**src/rtl/sub_pkg.sv**
```systemverilog
// Shared types and elaboration limits for the bit-serial subtractor.
package sub_pkg;

   typedef enum logic [1:0] {
      IDLE = 2'd0,
      RUN  = 2'd1,
      DONE = 2'd2
   } sub_state_t;

   localparam int MIN_WIDTH = 2;

   function automatic bit width_legal(input int w);
      return (w >= MIN_WIDTH);
   endfunction

endpackage

```
**src/rtl/fs_cell.sv**
```systemverilog
// Combinational 1-bit full subtractor: diff = a - b - bin, with borrow out.
module fs_cell
   import sub_pkg::*;
(
   input  logic a,
   input  logic b,
   input  logic bin,
   output logic diff,
   output logic bout
);

   assign diff = a ^ b ^ bin;
   assign bout = (~a & b) | (~(a ^ b) & bin);

endmodule

```
**src/rtl/serial_sub.sv**
```systemverilog
// Bit-serial subtractor: a - b - bin over WIDTH bits, LSB first, one bit per clock,
// with start/busy/done handshake and signed-overflow flag.
module serial_sub
   import sub_pkg::*;
#(
   parameter int WIDTH = 8
) (
   input  logic             clk,
   input  logic             rst,
   input  logic             start,
   input  logic [WIDTH-1:0] a,
   input  logic [WIDTH-1:0] b,
   input  logic             bin,
   output logic [WIDTH-1:0] diff,
   output logic             bout,
   output logic             ovf,
   output logic             busy,
   output logic             done
);

   localparam int CW = (WIDTH > 1) ? $clog2(WIDTH) : 1;
   localparam logic [CW-1:0] LAST_CNT = CW'(WIDTH - 1);

   generate
      if (!width_legal(WIDTH)) begin : g_width_chk
         $error("serial_sub: WIDTH must be at least %0d", MIN_WIDTH);
      end
   endgenerate

   sub_state_t       state_r;
   logic [WIDTH-1:0] a_sh_r;
   logic [WIDTH-1:0] b_sh_r;
   logic [WIDTH-1:0] res_r;
   logic [CW-1:0]    cnt_r;
   logic             brw_r;
   logic             bout_r;
   logic             ovf_r;
   logic             busy_r;
   logic             done_r;
   logic             d_s;
   logic             bo_s;

   fs_cell u_cell (
      .a    (a_sh_r[0]),
      .b    (b_sh_r[0]),
      .bin  (brw_r),
      .diff (d_s),
      .bout (bo_s)
   );

   // Control FSM, operand shifters, bit counter and result/flag registers.
   always_ff @(posedge clk) begin
      if (rst) begin
         state_r <= IDLE;
         a_sh_r  <= '0;
         b_sh_r  <= '0;
         res_r   <= '0;
         cnt_r   <= '0;
         brw_r   <= 1'b0;
         bout_r  <= 1'b0;
         ovf_r   <= 1'b0;
         busy_r  <= 1'b0;
         done_r  <= 1'b0;
      end else begin
         case (state_r)
            IDLE: begin
               done_r <= 1'b0;
               if (start) begin
                  a_sh_r  <= a;
                  b_sh_r  <= b;
                  brw_r   <= bin;
                  cnt_r   <= '0;
                  res_r   <= '0;
                  busy_r  <= 1'b1;
                  state_r <= RUN;
               end else begin
                  busy_r  <= 1'b0;
                  state_r <= IDLE;
               end
            end
            RUN: begin
               res_r  <= {d_s, res_r[WIDTH-1:1]};
               a_sh_r <= {1'b0, a_sh_r[WIDTH-1:1]};
               b_sh_r <= {1'b0, b_sh_r[WIDTH-1:1]};
               brw_r  <= bo_s;
               busy_r <= 1'b1;
               // Overflow is borrow into the MSB XOR borrow out of it; counter stops at the last bit.
               if (cnt_r == LAST_CNT) begin
                  ovf_r   <= brw_r ^ bo_s;
                  bout_r  <= bo_s;
                  done_r  <= 1'b1;
                  state_r <= DONE;
               end else begin
                  cnt_r   <= cnt_r + CW'(1);
                  done_r  <= 1'b0;
                  state_r <= RUN;
               end
            end
            DONE: begin
               busy_r  <= 1'b0;
               done_r  <= 1'b0;
               state_r <= IDLE;
            end
            default: begin
               busy_r  <= 1'b0;
               done_r  <= 1'b0;
               state_r <= IDLE;
            end
         endcase
      end
   end

   assign diff = res_r;
   assign bout = bout_r;
   assign ovf  = ovf_r;
   assign busy = busy_r;
   assign done = done_r;

endmodule

```
**config.mk**
```make
export PLATFORM = asap7
export DESIGN_NAME = serial_sub
export DESIGN_NICKNAME = d
export VERILOG_FILES = /design/src/rtl/sub_pkg.sv /design/src/rtl/fs_cell.sv /design/src/rtl/serial_sub.sv
export SDC_FILE = /design/constraint.sdc
export NUM_CORES = 1
export LEC_CHECK = 0
export BUFFER_PORTS_ARGS = -buffer_cell BUFx2_ASAP7_75t_R
export CORE_ASPECT_RATIO = 1.75
export CORE_MARGIN = 1.5
export CORE_UTILIZATION = 44
export CORNER = BC
export CTS_BUF_LIST = BUFx2_ASAP7_75t_R BUFx4_ASAP7_75t_R BUFx8_ASAP7_75t_R
export DETAILED_ROUTE_END_ITERATION = 8
export PLACE_DENSITY_LB_ADDON = 0.15
export SYNTH_ARGS = -nofsm -noshare
export SYNTH_HDL_FRONTEND = slang
export SYNTH_SLANG_ARGS = --single-unit
```
**constraint.sdc**
```tcl
# times in ps, capacitances in fF
create_clock -name clk -period 430 [get_ports clk]
set_input_delay 43 -clock clk [delete_from_list [all_inputs] [get_ports clk]]
set_output_delay 43 -clock clk [all_outputs]
set_load 5 [all_outputs]
```
Word level (Yosys, flattened, before mapping):

Cells that the tools add are included.

* bits in registers: 34
* bits in latches: 0
* bits in writable memories: 0
* memory bits (read-only): 0
* bits of input ports: 20
* output and inout bits: 12
* word-level logic and storage cells: 47
* memories: 0

* add/subtract/negate cells: 1
* $mul: 0
* div/mod/pow operators: 0
* order comparisons: 0
* equality and inequality tests: 4
* shift-type cells: 0
* mux-type cells: 17
* bitwise operators: 9
* reduce and logical (&&, ||, !) cells: 6

Operator list (number)
* one-hot mux 8 bit (2 select lines): 3
* 2-to-1 mux 8 bit: 3
* 2-to-1 mux 3 bit: 2
* one-hot mux 3 bit (2 select lines): 1
* 2-to-1 mux 1 bit: 4
* inequality test 2 bit, second input constant: 2
* one-hot mux 1 bit (2 select lines): 2
* one-hot mux 2 bit (2 select lines): 1
* AND reduction 2 bit: 2
* adder 3 x 1 -> 3 bit, second input constant: 1
* equality test 3 bit, second input constant: 1
* inverter 1 bit: 3
* AND reduction 3 bit: 1
* XOR 1 bit: 3
* bitwise AND 1 bit: 2
* equality test 2 x 1 -> 1 bit, second input constant: 1
* zero test 2 bit: 1
* 2-to-1 mux 2 bit: 1
* nonzero test 2 bit: 1
* OR reduction 2 bit: 1
* OR 1 bit: 1

Longest topological paths before layout:

Gate-level depths: netlist of run 1.

* word-level depth: 5
* gate-level depth with buffers: 6
* gate-level depth less buffers: 6

Hierarchy:

A second synthesis of run 1 with hierarchy kept.

* cell total of the unflattened synthesis: 169
* area total of the unflattened synthesis: 23.955 um2

By module, submodules not included
* serial_sub: instances 1, cells each 166, area an instance 23.605 um2, sequential area each 9.914 um2
* fs_cell: instances 1, cells each 3, area an instance 0.350 um2, sequential area each 0.000 um2

Worst setup path after synthesis of run 1:

No wires, ideal clock.

* kind: flip-flop to flip-flop
* start: register state_r[0]
* end: register bout_r, in the netlist bout
* setup time: 15.2 ps
* data arrival time: 140.4 ps
* data required time: 414.8 ps
* slack: 274.4 ps
* cell stages (with the launch flop): 6
* path buffers: 2
* period minus slack after synthesis: 155.6 ps
* path through: DFFHQNx1 > BUFx6f > OR5x1 > BUFx3 > NAND2x1 > OA211x2

* cells in the longest elaborated chain, start to end: 2

Ends and longest elaborated chain
* start: declaration: RTL line serial_sub.sv:30 `sub_state_t state_r;`
* start signal: assignment: RTL line serial_sub.sv:54 `state_r <= IDLE;`
* start signal: assignment: RTL line serial_sub.sv:75 `state_r <= RUN;`
* start signal: assignment: RTL line serial_sub.sv:78 `state_r <= IDLE;`
* equality test 2 x 1 -> 1 bit: RTL line serial_sub.sv:65 `case (state_r)`
* AND reduction 2 bit (no source line)
* end signal: assignment: RTL line serial_sub.sv:90 `bout_r <= bo_s;`
* end: declaration: RTL line serial_sub.sv:36 `logic bout_r;`

No other way between the ends.
A chain may end at the register's enable or synchronous reset.

Final worst setup path of run 1:

* start: register state_r[1]
* end: register res_r[6], in the netlist diff[6]

* cells in the longest elaborated chain, start to end: 3
* elaborated cells between the ends (all ways): 6
* classes of those cells: eq/ne (2); mux (1); reduce/logical (3)

Ends and longest elaborated chain
* equality test 2 x 1 -> 1 bit / zero test 2 bit (equally long branches): RTL line serial_sub.sv:65
* nonzero test 2 bit (no source line) / inequality test 2 bit (equally long branches)
* AND reduction 2 bit (no source line)
* end signal: assignment: RTL line serial_sub.sv:82 `res_r <= {d_s, res_r[WIDTH-1:1]};`
* end: declaration: RTL line serial_sub.sv:33 `logic [WIDTH-1:0] res_r;`

Parallel ways exist; a longest one is shown, timed or not.

==> results of run 1 <==
[critical path: stages, from the launching register on]
cell and delay, ps:
DFFHQNx1 80, OAI21x1 76, AO32x1 45, AND2x2 15
[sequential cells by signal, indices dropped and copies added, names as in the netlist]
name	cells
cnt_r	3
diff	8
a_sh_r	8
busy	1
b_sh_r	8
bout	1
ovf	1
brw_r	1
done	1
state_r	2
[cell usage after synthesis (2+ instances only)]
cell      instances
OAI22x1           2
OA211x2          17
NAND2x1           4
BUFx6f            5
BUFx3             3
AND3x1            2
OAI21x1          15
BUFx2             6
AO32x1            8
AO21x1            2
NOR2x1            2
INVx1            20
AND2x2           13
AO22x1            2
AOI211x1         15
DFFHQNx1         34
[metrics by stage]
stage	utilization (%)	std cells	hold WS [ps]
floorplan	-	161	38.2
CTS	52.5	257	26.1
detailed placement	51.2	249	39.4
global placement	51.2	249	39.3
finish	52.5	257	26.8
global route	52.5	257	25.6
[cell families (layout without fill, tap and decap cells)]
kind of cell	Yosys count	count (layout)	synth area share (%)
buf+inv	36	62	10.5
flops	34	34	42.3
simple gates	24	24	9.15
xor+xnor	2	2	1.37
compound gates	64	64	35.8
fa+ha+maj	1	1	0.872
[worst min path at each step]
stage / endpoint / slack, ps
detailed placement: b_sh_r[6] / 39
floorplan: a_sh_r[1] / 38
finish: a_sh_r[7] / 27
global placement: b_sh_r[5] / 39
CTS: a_sh_r[7] / 26
global route: a_sh_r[7] / 26
[power by group through the flow]
stage | Combinational, mW | Sequential [mW] | Clock (mW)
floorplan | 0.0343 | 0.135 | 0
global placement | 0.0395 | 0.135 | 0
detailed placement | 0.0398 | 0.135 | 0
CTS | 0.0400 | 0.131 | 0.0701
global route | 0.0415 | 0.131 | 0.0740
finish | 0.0397 | 0.131 | 0.0693
[cell type report]
| cell class | count | area [sq um] |
|---|---|---|
| fillers | 289 | 24.5 |
| multi-input cells | 91 | 11.1 |
| flip-flops and latches | 34 | 9.91 |
| repair buffers | 32 | 2.35 |
| well taps | 70 | 2.04 |
| inverters | 22 | 1.02 |
| clock buffers | 7 | 0.612 |
| clock inverters | 1 | 0.0583 |
[routing by layer]
metal | GRT usage (%) | up-vias | part of all wire (%)
M7 | 0 | - | 0
M6 | 0 | 0 | 0
M5 | 2.52 | 0 | 5.9
M4 | 2.24 | 26 | 7.3
M3 | 9.40 | 67 | 49
M2 | 10.3 | 822 | 37
M1 | - | 620 | -
==> impl_results.md, run 1 <==
- Total power draw: 0.240 mW
- GP Congestion: 0.522
- M2 WL: 157 um
- First-pass DRT Iterations: 2
- Synthesized area per cell: 0.145 sq um
- Synth Flop Type: DFFHQNx1
- Final setup margin: 210 ps
- # rows: 35
- Pwr per Cell Area: 8860 mW/mm^2
- Vias in the first global route: 1468
- WHS Path Cells: 3
- Slew headroom: 55.2%
- Place WS: 207 ps
- Leading cell type in the layout, fill and taps excluded: BUFx2
- Most frequent cells in the layout: 37 x BUFx2, 34 x DFFHQNx1, 20 x INVx1
- Clock Skews: 2.93 ps
- Pin count of the biggest net entering global routing: 26
- Synth area leaders: DFFHQNx1 42%, AOI211x1 11%, OA211x2 8.5%
- Total Routed Length: 423 um
- Core region area: 51.5 sq um
- Routed Antenna Nets: 0
- # diodes: 0
- Final net count: 207
- Crit path required time: 468 ps
- PortBufs: 31
- Net Sw Power: 0.0650 mW
- Max Fanout on Critical Path: 25
- DIE AREA: 108 sq um
- Seq pwr share: 54.5%
- Skew-Pair Late Insertion Delay: 37 ps
- Final setup viols: 0
- CTS Root Cell: BUFx2
- Number of buffers created by CTS: 5
- R2r endpoint: diff[6]
- Highest Clock Rate: 4550 MHz
- Clock slew at reported path FFs: 23 ps
- CTS Buffer Depth: 2
- Number of remaining DRC errors: 0
- MaxCap Viol Count: 0
- Pins Over Slew Limit: 0
- Die span in x: 8.51 um
- Status: finished clean
- Sw frac: 27.1%
- Yosys top cell by area: DFFHQNx1
- Post-Place Cell Area: 26.4 sq um
- Post-CTS Setup Inserts: 0
- Synthesized flop and latch total: 34
- Least-Margin Pin Slew: 143 ps
- Crit path DAT: 258 ps
- I/O pins: 32
- Number of distinct library cells after synthesis: 27
- Ys Warns: 1
- Setup tns final: 0 ps
- Initial Util: 45.4%
- CP Launch Point: state_r[1]
- Gr usage total: 4.98%
- Vias per cell: 5.97
- Crit path capture: diff[6]
- Share of cells above drive strength 1: 40.1%
- LEAKAGE: 13.6 nW
- Vias: 1535
- Final hold violations: 0
- Internal power: 0.175 mW
- CTS tree: done
- CTS sink count: 34
- RSZ-0062 raised after global routing: no
- Synthesized net count: 182
- Hold_buf cts: 0
- CTS-repair resized insts: 0
- Clock power frac: 28.9%
- GR Overflow Total: 0
- Iter 0 DRT Violations: 14
- First-pass GRT wire length: 691 um
- M4 wire len: 31 um
- Reg2Reg Depth: 3
- HPWL after DPL: 310 um
- Cell area after layout: 27.0 sq um
- Post-Syn Area: 23.4 sq um
- Max VDD drop: 3.50 mV
- Die Height: 12.7 um
- Sequential fraction of the synthesis area: 42.3%
- Origin of the worst min-delay path: a[7]
- Final worst path period share: 51.1%
- Reg2reg start: state_r[1]
- Worst setup EP type: flop
- Drt wl/cell: 1.65 um
- Post-synthesis cell count: 161
- H-tree depth: 2
- Crit Path Class: flop to flop
- Final min period: 220 ps
- Critical path launch point type: flop
- M3 wire length: 208 um
- Worst R2R Setup Slack: 210 ps
- Gate power share: 16.5%
- Layout area overhead: 15.5%
- Synth async-reset ratio: 0%
- HP Class: input pin to flop
- Synth top area share: 42.3%
No activity file was read; power rests on OpenSTA's default activity.
==> inputs of run 2 (changes only) <==
clock period = 220 ps   (was 430 ps; I/O delays follow)
==> run 2 against run 1 <==
  * Maximum frequency increased by 29%
  * Global-route usage increased by 0.053 points
  * Cell count increased by 1.6%
  * Via count decreased by 2.7%
  * Routed wire length shrank 0.71%
  * First-iteration DRC count grew to 2.9 times the previous value
  * Worst setup slack worse by 160 ps
  * Final area up 1.5%
  * Combinational power grew 100%
  * Total power increased by 88%
  * Critical path type unchanged
  * Largest power group unchanged
==> impl_results.md, run 2 (synthesis gave the netlist of run 1 again) <==
- Die span in x: 8.51 um (unchanged)
- Gr usage total: 5.03% (was 4.98%)
- Vias per cell: 5.72 (was 5.97)
- Gate power share: 17.7% (was 16.5%)
- Clock Skews: 2.80 ps (was 2.93 ps)
- M2 WL: 148 um (was 157 um)
- Sw frac: 27.1% (about the same)
- Die Height: 12.7 um (unchanged)
- Total power draw: 0.450 mW (was 0.240 mW)
- Final worst path period share: 77.3% (was 51.1%)
- # rows: 35 (unchanged)
- Internal power: 0.328 mW (was 0.175 mW)
- H-tree depth: 2 (unchanged)
- RSZ-0062 raised after global routing: no (unchanged)
- Max Fanout on Critical Path: 20 (was 25)
- Skew-Pair Late Insertion Delay: 37 ps (about the same)
- Status: finished clean (unchanged)
- HP Class: input pin to flop (unchanged)
- Fill cell count: 290 (was 289)
- Pin count of the biggest net entering global routing: 21 (was 26)
- PortBufs: 31 (unchanged)
- CTS sink count: 34 (unchanged)
- CTS Root Cell: BUFx2 (unchanged)
- CTS tree: done (unchanged)
- Seq pwr share: 56.8% (was 54.5%)
- Initial Util: 45.4% (unchanged)
- Post-CTS Setup Inserts: 0 (unchanged)
- Final net count: 212 (was 207)
- Drt wl/cell: 1.61 um (was 1.65 um)
- Max VDD drop: 6.11 mV (was 3.50 mV)
- Pins Over Slew Limit: 0 (unchanged)
- Clock slew at reported path FFs: 21 ps (was 23 ps)
- M4 wire len: 33 um (was 31 um)
- I/O pins: 32 (unchanged)
- Final setup viols: 0 (unchanged)
- Most frequent cells in the layout: 38 x BUFx2, 34 x DFFHQNx1, 20 x INVx1 (was 37 x BUFx2, 34 x DFFHQNx1, 20 x INVx1)
- M3 wire length: 213 um (was 208 um)
- Final hold violations: 0 (unchanged)
- DIE AREA: 108 sq um (unchanged)
- Crit path required time: 244 ps (was 468 ps)
- WP buf/inv: 1 (was 0)
- Layout Cells excl Fill: 261 (was 257)
- Crit path DAT: 194 ps (was 258 ps)
- HPWL after DPL: 324 um (was 310 um)
- Placed cells: 254 (was 249)
- Total Routed Length: 420 um (was 423 um)
- Final min period: 170 ps (was 220 ps)
- Critical path launch point type: flop (unchanged)
- Leading cell type in the layout, fill and taps excluded: BUFx2 (unchanged)
- Vias: 1493 (was 1535)
- Number of buffers created by CTS: 5 (unchanged)
- Core region area: 51.5 sq um (unchanged)
- # diodes: 0 (unchanged)
- Slowest cell on crit path: DFFHQNx1 (unchanged)
- Cell Chain, Critical Path: BUFx6f > OR4x1 > OA211x2 > AND2x2 > AOI211x1 (was OAI21x1 > AO32x1 > AND2x2)
- CTS-repair resized insts: 0 (unchanged)
- Routed Antenna Nets: 0 (unchanged)
- GR Overflow Total: 0 (unchanged)
- Delay-heaviest family, CP: flip-flops (was compound AO/OA/AOI/OAI gates)
- Vias in the first global route: 1570 (was 1468)
- Highest Clock Rate: 5880 MHz (was 4550 MHz)
- Iter 0 DRT Violations: 41 (was 14)
- First-pass DRT Iterations: 4 (was 2)
- LEAKAGE: 14.0 nW (was 13.6 nW)
- CTS Buffer Depth: 2 (unchanged)
- Share of cells above drive strength 1: 41.4% (was 40.1%)
- Clock power frac: 25.4% (was 28.9%)
- Pwr per Cell Area: 16400 mW/mm^2 (was 8860 mW/mm^2)
- Setup tns final: 0 ps (unchanged)
- Layout area overhead: 17.2% (was 15.5%)
- GP Congestion: 0.542 (was 0.522)
- Net Sw Power: 0.122 mW (was 0.0650 mW)
- First-pass GRT wire length: 697 um (was 691 um)
- Worst setup EP type: flop (unchanged)
- Hold_buf cts: 0 (unchanged)
- Slew headroom: 72.6% (was 55.2%)
- MaxCap Viol Count: 0 (unchanged)
- Largest stage delay, worst path: 46 ps (was 80 ps)
- Number of remaining DRC errors: 0 (unchanged)
- Least-Margin Pin Slew: 87.7 ps (was 143 ps)
- Crit Path Class: flop to flop (unchanged)
-- run 2: cell count changes in the layout (fill, tap and decap cells not counted) --
cell,before,now
BUFx8,1,0
BUFx6f,0,2
INVx2,2,1
BUFx2,37,38
BUFx3,1,4
-- run 2: worst min-delay path, delay by kind of cell --
kind            cells  cell delay [ps]
compound gates      1               12
buf+inv             1               10
simple gates        1               13
-- run 2: worst paths after layout --
kind,start,to,slack (ps),depth (start not counted)
setup reg to reg,state_r[0],cnt_r[0],50,5
setup / recovery,state_r[0],cnt_r[0],50,5
hold reg to reg,a_sh_r[4],a_sh_r[4],40,1
hold / removal,b[7],b_sh_r[7],7,3
-- run 2: final cells by class --
cell class / instances / area (sq um) / area share (%)
multi-input cells: 91 / 11.1 / 40.3
flip-flops and latches: 34 / 9.91 / 36.1
repair buffers: 37 / 2.90 / 10.6
well taps: 70 / 2.04 / 7.44
inverters: 22 / 1.02 / 3.72
clock buffers: 7 / 0.510 / 1.86
-- run 2: per-stage QoR --
step / utilization [%] / instance area, sq um / hold slack [ps] / setup slack (ps)
CTS: 53.2 / 27.4 / 6.20 / 50.2
detailed placement: 52.2 / 26.9 / 39.7 / 49.0
floorplan: - / 23.4 / 31.5 / 64.4
global placement: 52.2 / 26.9 / 39.4 / 52.2
global route: 53.2 / 27.4 / 5.43 / 44.8
finish: 53.2 / 27.4 / 6.97 / 49.9
-- run 2: power groups by stage --
stage	registers [mW]	logic, mW	clock network (mW)
2_1_floorplan	0.263	0.0670	0
3_3_place_gp	0.265	0.0798	0
3_5_place_dp	0.265	0.0805	0
4_1_cts	0.256	0.0809	0.116
5_1_grt	0.256	0.0842	0.122
6_report	0.256	0.0798	0.114
-- run 2: per-layer routing --
layer	track usage (%)	share of wire (%)	up-vias
M7	0	0	-
M6	0	0	0
M5	2.33	6.0	0
M4	2.44	7.9	26
M3	10.3	51	62
M2	9.38	35	776
M1	-	-	629
